<file path="src/rtl/bus_pkg.sv">
// Shared types and constants for the two-master bus arbiter.
package bus_pkg;

  typedef enum logic [1:0] {
    ST_IDLE    = 2'd0,
    ST_SELECT  = 2'd1,
    ST_ACTIVE  = 2'd2,
    ST_RELEASE = 2'd3
  } bus_state_t;

  // Master identifiers; also the encoding of master_sel.
  localparam logic M1 = 1'b0;
  localparam logic M2 = 1'b1;

  localparam int unsigned DEF_NUM_SLAVES  = 3;
  localparam int unsigned DEF_SEL_BITS    = 2;
  localparam int unsigned DEF_SEL_TIMEOUT = 16;

endpackage

</file>
<file path="src/rtl/bus_arbiter_rr_pick2.sv">
// Combinational two-requester round-robin pick.
// req[0] is master 1, req[1] is master 2; on a tie the requester
// that was not served last wins.
module rr_pick2
  import bus_pkg::*;
(
  input  logic [1:0] req,
  input  logic       last,
  output logic       pick,
  output logic       any
);

  // Select the winner from the request pair and the last-served pointer.
  always_comb begin
    any  = req[0] | req[1];
    pick = M1;
    if (req[0] && req[1]) begin
      pick = ~last;
    end else if (req[1]) begin
      pick = M2;
    end
  end

endmodule

</file>
<file path="src/rtl/bus_arbiter.sv">
// Two-master round-robin bus arbiter with serial slave-ID capture
// and one-hot slave select. All outputs are registered.
module bus_arbiter
  import bus_pkg::*;
#(
  parameter int unsigned NUM_SLAVES  = DEF_NUM_SLAVES,
  parameter int unsigned SEL_BITS    = DEF_SEL_BITS,
  parameter int unsigned SEL_TIMEOUT = DEF_SEL_TIMEOUT
) (
  input  logic                  clk,
  input  logic                  reset,
  input  logic                  m1_req,
  input  logic                  m2_req,
  input  logic                  addr_bit,
  input  logic                  addr_valid,
  output logic                  m1_grant,
  output logic                  m2_grant,
  output logic                  master_sel,
  output logic [NUM_SLAVES-1:0] slave_sel,
  output logic                  bus_busy,
  output logic                  decode_err,
  output logic                  timeout
);

  localparam int unsigned BW = (SEL_BITS > 1)    ? $clog2(SEL_BITS)    : 1;
  localparam int unsigned TW = (SEL_TIMEOUT > 1) ? $clog2(SEL_TIMEOUT) : 1;

  bus_state_t            r_state;
  logic                  r_last_grant;
  logic [SEL_BITS-1:0]   r_shift;
  logic [BW-1:0]         r_bit_cnt;
  logic [TW-1:0]         r_tcnt;
  logic                  r_m1_grant;
  logic                  r_m2_grant;
  logic                  r_master_sel;
  logic [NUM_SLAVES-1:0] r_slave_sel;
  logic                  r_busy;
  logic                  r_decode_err;
  logic                  r_timeout;

  logic                  w_pick;
  logic                  w_any;
  logic                  w_own_req;
  logic                  w_last_bit;
  logic [SEL_BITS-1:0]   w_id;
  logic [NUM_SLAVES-1:0] w_onehot;

  rr_pick2 u_pick (
    .req  ({m2_req, m1_req}),
    .last (r_last_grant),
    .pick (w_pick),
    .any  (w_any)
  );

  // Derive the owner's request, the ID including the bit on the line, and its one-hot form.
  always_comb begin
    w_own_req  = (r_master_sel == M2) ? m2_req : m1_req;
    w_last_bit = addr_valid && (r_bit_cnt == BW'(SEL_BITS - 1));
    w_id       = SEL_BITS'({r_shift, addr_bit});
    w_onehot   = NUM_SLAVES'(1) << w_id;
  end

  // Arbitration FSM with ID capture, timeout counter and registered outputs.
  always_ff @(posedge clk or posedge reset) begin
    if (reset) begin
      r_state      <= ST_IDLE;
      r_last_grant <= M2;
      r_shift      <= '0;
      r_bit_cnt    <= '0;
      r_tcnt       <= '0;
      r_m1_grant   <= 1'b0;
      r_m2_grant   <= 1'b0;
      r_master_sel <= M1;
      r_slave_sel  <= '0;
      r_busy       <= 1'b0;
      r_decode_err <= 1'b0;
      r_timeout    <= 1'b0;
    end else begin
      r_decode_err <= 1'b0;
      r_timeout    <= 1'b0;
      case (r_state)
        ST_IDLE: begin
          if (w_any) begin
            r_state      <= ST_SELECT;
            r_master_sel <= w_pick;
            r_m1_grant   <= (w_pick == M1);
            r_m2_grant   <= (w_pick == M2);
            r_busy       <= 1'b1;
            r_shift      <= '0;
            r_bit_cnt    <= '0;
            r_tcnt       <= '0;
          end
        end
        ST_SELECT: begin
          // Priority: owner abort, then ID completion, then timeout.
          if (!w_own_req) begin
            r_state     <= ST_RELEASE;
            r_m1_grant  <= 1'b0;
            r_m2_grant  <= 1'b0;
            r_slave_sel <= '0;
            r_shift     <= '0;
            r_bit_cnt   <= '0;
            r_tcnt      <= '0;
          end else if (w_last_bit) begin
            r_state <= ST_ACTIVE;
            r_shift <= w_id;
            if (32'(w_id) < NUM_SLAVES) begin
              r_slave_sel <= w_onehot;
            end else begin
              r_decode_err <= 1'b1;
            end
          end else if (r_tcnt == TW'(SEL_TIMEOUT - 1)) begin
            r_state     <= ST_RELEASE;
            r_timeout   <= 1'b1;
            r_m1_grant  <= 1'b0;
            r_m2_grant  <= 1'b0;
            r_slave_sel <= '0;
            r_shift     <= '0;
            r_bit_cnt   <= '0;
            r_tcnt      <= '0;
          end else begin
            r_tcnt <= r_tcnt + 1'b1;
            if (addr_valid) begin
              r_shift   <= w_id;
              r_bit_cnt <= r_bit_cnt + 1'b1;
            end
          end
        end
        ST_ACTIVE: begin
          if (!w_own_req) begin
            r_state     <= ST_RELEASE;
            r_m1_grant  <= 1'b0;
            r_m2_grant  <= 1'b0;
            r_slave_sel <= '0;
            r_shift     <= '0;
            r_bit_cnt   <= '0;
            r_tcnt      <= '0;
          end
        end
        ST_RELEASE: begin
          r_last_grant <= r_master_sel;
          r_busy       <= 1'b0;
          r_state      <= ST_IDLE;
        end
        default: begin
          r_state <= ST_IDLE;
        end
      endcase
    end
  end

  assign m1_grant   = r_m1_grant;
  assign m2_grant   = r_m2_grant;
  assign master_sel = r_master_sel;
  assign slave_sel  = r_slave_sel;
  assign bus_busy   = r_busy;
  assign decode_err = r_decode_err;
  assign timeout    = r_timeout;

endmodule

</file>
<file path="config.mk">
export PLATFORM = asap7
export DESIGN_NAME = bus_arbiter
export DESIGN_NICKNAME = d
export VERILOG_FILES = /design/src/rtl/bus_pkg.sv /design/src/rtl/bus_arbiter_rr_pick2.sv /design/src/rtl/bus_arbiter.sv
export SDC_FILE = /design/constraint.sdc
export NUM_CORES = 1
export LEC_CHECK = 0
export ABC_AREA = 1
export BUFFER_PORTS_ARGS = -buffer_cell BUFx3_ASAP7_75t_R
export CORE_MARGIN = 1
export CORE_UTILIZATION = 25
export CORNER = BC
export DETAILED_ROUTE_END_ITERATION = 10
export GPL_ROUTABILITY_DRIVEN = 0
export PLACE_DENSITY_LB_ADDON = 0.12
export SLEW_MARGIN = 10
export SYNTH_ARGS = -nofsm -noshare
export SYNTH_HDL_FRONTEND = slang
export SYNTH_HIERARCHICAL = 1
export SYNTH_MINIMUM_KEEP_SIZE = 0
export SYNTH_SLANG_ARGS = --single-unit
</file>
<file path="constraint.sdc">
# times in ps, capacitances in fF
create_clock -name clk -period 440 [get_ports clk]
set_input_delay 88 -clock clk [delete_from_list [all_inputs] [get_ports clk]]
set_output_delay 88 -clock clk [all_outputs]
set_load 3 [all_outputs]
</file>
==> results of run 1 <==
critical path, stage by stage (launching register included):
cell,delay [ps]
DFFASRHQNx1,61
INVx4,14
BUFx3,17
synthesized netlist by cell type (all sizes together):
master / n / share of area
NOR3: 3 / 0.033
AO31: 1 / 0.013
OR2: 1 / 0.0047
DFFASRHQN: 18 / 0.37
INV: 28 / 0.072
NAND2: 30 / 0.15
XOR2: 1 / 0.0086
AND3: 4 / 0.019
AO21: 4 / 0.019
OAI21: 9 / 0.057
OA21: 2 / 0.011
OR4: 1 / 0.0055
XNOR2: 1 / 0.0086
AND2: 2 / 0.0094
AOI21: 4 / 0.025
NOR2: 20 / 0.097
TIEHI: 1 / 0.0024
NAND3: 10 / 0.093
stage by stage:
step / setup WS, ps / power [uW]
after floorplan: 225 / 273
after global placement: 200 / 304
after detailed placement: 200 / 304
after CTS: 225 / 345
after global routing: 217 / 357
final: 226 / 340
cell type report:
type	instances	area, sq um	area share
clock buffer	4	0.394	0.0173
inverter	28	1.34	0.0590
multi-input combinational	93	10.4	0.455
sequential	18	6.82	0.300
tap	62	1.81	0.0795
tie	18	0.787	0.0346
timing repair buffer	14	1.22	0.0539
final timing paths:
kind / depth (start not counted) / to
worst min register to register: 1 / m2_grant
worst max-delay path: 2 / master_sel
min in group asynchronous: 2 / r_tcnt[2]
worst min-delay path: 1 / m2_grant
max in group asynchronous: 2 / r_last_grant
worst max register to register: 7 / r_shift[0]
sequential cells by signal, summed over array words and instances (netlist names):
name          count
r_bit_cnt         1
m2_grant          1
bus_busy          1
decode_err        1
r_last_grant      1
m1_grant          1
r_state           2
master_sel        1
slave_sel         3
r_shift           1
r_tcnt            4
timeout           1
routing by layer:
| metal | GRT usage | routed length [um] | up-vias |
|---|---|---|---|
| M1 | - | - | 480 |
| M2 | 0.0733 | 118 | 654 |
| M3 | 0.0818 | 162 | 28 |
| M4 | 0.0160 | 18 | 13 |
| M5 | 0.00868 | 10 | 0 |
| M6 | 0 | 0 | 0 |
| M7 | 0 | 0 | - |
where the power goes:
part	switching, uW	total [uW]	internal [uW]
sequential	22.0	97.3	75.3
combinational	133	203	69.9
clock	20.2	39.7	19.5
kinds of logic (layout without fill, tap and decap cells):
logic type | after synthesis | in the layout | share of synthesized area
xor+xnor | 2 | 2 | 0.0173
other cells | 1 | 18 | 0.00236
compound gates | 20 | 20 | 0.124
flops | 18 | 18 | 0.368
simple gates | 71 | 71 | 0.416
buf+inv | 28 | 46 | 0.0723
==> results.toml, run 1 <==
[sta]
rsz0062_at_grt = "false"
hold_violations = 0
period_needed_ps = 214
worst_slew_pin_slew_ps = 118
finalCritPeriodShare = 0.486
setup-violations-final = 0
hold_ws_ps = 38.3
fin_skew_ps = 2.62
slew_headroom = 0.633
max_freq_mhz = 4680
slew_viol_final = 0
fin_tns_setup_ps = 0

[finish]
layout_commonest_cell = "NAND2x1"
antennaDiodeCount = 0
layout_common_cells = "NAND2x1 (26), INVx1 (23), NOR2x1 (19)"
layout.nets = 182
drive_above_1_share = 0.217
fin_area_sq_um = 22.7
finalCoreUtilization = 0.316
syn2layout_area_growth_pct = 22.5
nFillCells = 379
instances_no_fill = 237

[critical_path]
critPathLaunchType = "flop"
arrival_ps = 126
crit_type = "reg2out"
rrSetupSlack_ps = 228
cp.required_ps = 352
crit_start = "master_sel"
path_max_fanout = 4
r2r_start = "r_state[1]"
end_kind = "output port"

[clock_tree]
htree_levels = 1
root_buffer = "BUFx2"
cts_hold_buf = 0
cts_setup_buffers = 0
cts_resized = 0
cts.sinks = 18
cts_buffer_depth = 2
cts_tree = "built"
clock_latency_ps = 33
cts_buffers = 3
clkTransAtPathRegs_ps = 24

[detailed_routing]
final_antenna_net_count = 0
wl_per_cell_um = 1.30
routed_via_density = 4.96
drc_errors = 0
detailedRoute.firstIterationViolations = 16
wirelength_um = 308
vias = 1175
dr.pass1.iters = 2

[synth]
ys_warn_count = 33
ys_ff_latch = 18
netlist_area_sq_um = 18.6
ys_seq_area_frac = 0.368
syn_avg_cell_area_sq_um = 0.133
synth_cells = 140
yosysUniqueCellTypes = 25

[die]
core-area_sq_um = 71.9
die-area_sq_um = 113
die_w_um = 10.6
num_rows = 31
pin_count = 15
start_util = 0.258
die_height_um = 10.6

[global_route]
grt_pass1_vias = 1217
grt_max_degree = 19
gr-total-overflow = 0
grt_util_all_layers = 0.0373
grt_pass1_wl_um = 530

[placed_design]
dp_cells = 233
dp.final_hpwl_um = 251
dpl_cell_area_sq_um = 22.3
port_buffers = 14

[pwr]
p_leak_uw = 0.0108
irDropWorstVdd_mv = 2.52
p_per_area_mw_per_mm2 = 14900

[hold_path]
hp-class = "reg2reg"
min_from = "m2_grant"

[flow_run]
maxCapViolations = 0

[status]
outcome = "completed"
Power figures use the tool's default switching activity.
==> inputs of run 2 (changes only) <==
Settings changed: ABC_AREA 1 to 0.
Clock period 440 ps to 190 ps, I/O delays scaled along.
==> run 2 against run 1 <==
  * Synthesized cell count fell by 25%
  * Sequential cell count did not move
  * Non-clock buffer count is 7 higher
  * Sequential power rose by 110%
  * Combinational power grew 85%
  * Final cell count shrank 15%
  * Wire length shrank 12%
  * Critical endpoint is now slave_sel[0]
  * Largest power group unchanged
  * Highest routed layer unchanged
==> results.toml, run 2 <==
[status]
outcome = "completed"

[clock_tree]
cts.sinks = 18
htree_levels = 1
cts_hold_buf = 0
cts_buffers = 3
cts_buffer_depth = 2
clock_latency_ps = 33
cts_resized = 0
root_buffer = "BUFx2"
cts_setup_buffers = 0
clkTransAtPathRegs_ps = 23
cts_tree = "built"

[finish]
drive_above_1_share = 0.317
top_register = "r_tcnt"
multi_input_area_sq_um = 6.82
instances_no_fill = 201
nFillCells = 283
layout_commonest_cell = "BUFx3"
syn2layout_area_growth_pct = 29.5
antennaDiodeCount = 0
largest_reg_flops = 4
layout.nets = 153
regArea_sq_um = 6.82
finalCoreUtilization = 0.332
layout_common_cells = "BUFx3 (21), INVx1 (18), DFFASRHQNx1 (18), TIEHIx1 (18), AO21x1 (10)"

[synth]
ys_top_cells_by_area = "DFFASRHQNx1 (46%), AO21x1 (5.9%), INVx1 (5.3%)"
synth_compound_area_frac = 0.250
syn_avg_cell_area_sq_um = 0.140
netlist_area_sq_um = 14.7
synth_cells = 105
ys_seq_area_frac = 0.463
yosysUniqueCellTypes = 27
netlist_top_cells_count = "DFFASRHQNx1 (18), INVx1 (18), AO21x1 (10)"
synth_top_cell_area_share = 0.463
synth_area_leader_cell = "DFFASRHQNx1"
ys_warn_count = 33
async_reset_ff_frac = 1.00
synthAdderAreaFrac = 0
ys_ff_latch = 18
synth_top_flop_cell = "DFFASRHQNx1"
synthSimpleGateAreaFrac = 0.213
synth_xor_xnor_area_share = 0
synth_comb_area_leader = "compound AO/OA/AOI/OAI gates"

[die]
num_rows = 28
pin_count = 15
core-area_sq_um = 57.6
die-area_sq_um = 93.7
die_height_um = 9.68
start_util = 0.256
die_w_um = 9.68

[detailed_routing]
routed_via_density = 5.08
wirelength_um = 272
drc_errors = 0
dr.pass1.iters = 3
wl_per_cell_um = 1.35
vias = 1022
detailedRoute.firstIterationViolations = 31
final_antenna_net_count = 0

[sta]
setup-violations-final = 0
worst_slew_pin_slew_ps = 72.2
postLayoutSetupSlackWorst_ps = 9.22
max_freq_mhz = 5530
slew_headroom = 0.774
finalCritPeriodShare = 0.951
period_needed_ps = 181
slew_viol_final = 0
hold_violations = 0
fin_tns_setup_ps = 0
fin_skew_ps = 2.33
rsz0062_at_grt = "false"

[global_route]
grt_max_degree = 12
grt_util_all_layers = 0.0389
grt_pass1_vias = 981
gr-total-overflow = 0
grt_pass1_wl_um = 439

[critical_path]
rrSetupSlack_ps = 9
arrival_ps = 202
cp_slowest_cell = "DFFASRHQNx1"
end_kind = "flop"
critPathMaxStageDelay_ps = 54
cp.required_ps = 212
critPathLaunchType = "flop"
path_max_fanout = 5
r2r_end = "slave_sel[0]"
r2r_cells = 5
r2r_start = "master_sel"
crit_path_cell_trace = "AND2x4, AOI21x1, OA31x2, AND5x2, AO21x2"
crit_type = "reg2reg"

[placed_design]
pre_cts_ws_ps = 12.1
dp_cells = 198
dp.final_hpwl_um = 217
port_buffers = 14

[pwr]
p_per_area_mw_per_mm2 = 34100
p_leak_uw = 0.00880
irDropWorstVdd_mv = 4.17

[hold_path]
hp-class = "in2async"

[flow_run]
maxCapViolations = 0
run 2: per-stage QoR:
step	hold WS [ps]	total power, uW	area [sq um]
2_1_floorplan	37.0	503	15.5
3_3_place_gp	38.1	589	18.9
3_5_place_dp	38.3	591	18.9
4_1_cts	14.3	657	19.1
5_1_grt	13.0	678	19.1
6_report	14.9	650	19.1
run 2: layer usage:
metal,routed length [um],up-vias,global-route usage
M7,0,-,0
M6,0,0,0
M5,15,0,0.0221
M4,14,13,0.0117
M3,125,34,0.0695
M2,117,560,0.0885
M1,-,415,-
run 2: layout make-up:
class                   instances  share of cell area
flip-flops and latches         18               0.358
multi-input cells              64               0.358
repair buffers                 21              0.0963
well taps                      56              0.0856
inverters                      21              0.0504
tie cells                      18              0.0413
clock buffers                   3              0.0115
run 2: worst max path at each step:
| stage | startpoint | to | slack (ps) | cells past startpoint |
|---|---|---|---|---|
| 2_1_floorplan | r_tcnt[0] | slave_sel[0] | 6 | 5 |
| 5_1_grt | master_sel | slave_sel[0] | 4 | 5 |
| 6_report | master_sel | slave_sel[0] | 9 | 5 |
| 3_5_place_dp | master_sel | slave_sel[0] | 12 | 5 |
| 4_1_cts | master_sel | slave_sel[0] | 8 | 5 |
| 3_3_place_gp | master_sel | slave_sel[0] | 14 | 5 |
run 2: worst max-delay path: cells and delay by family, from the launching register on:
kind,cells,cell delay (ps)
DFF,1,54
and+or+nand+nor,2,51
AOI/OAI and AO/OA,3,63
run 2: kinds of logic after synthesis:
kind of cell           count (synthesis)
AOI/OAI and AO/OA                     33
and+or+nand+nor                       31
buffers and inverters                 22
DFF                                   18
other                                  1
run 2: where the power goes:
part / leakage, uW / total, uW / internal, uW / switching [uW]
registers: 0.00194 / 209 / 179 / 30.0
clock network: 0.000130 / 66.5 / 21.7 / 44.8
logic: 0.00673 / 375 / 166 / 209
total: 0.00880 / 650 / 367 / 284
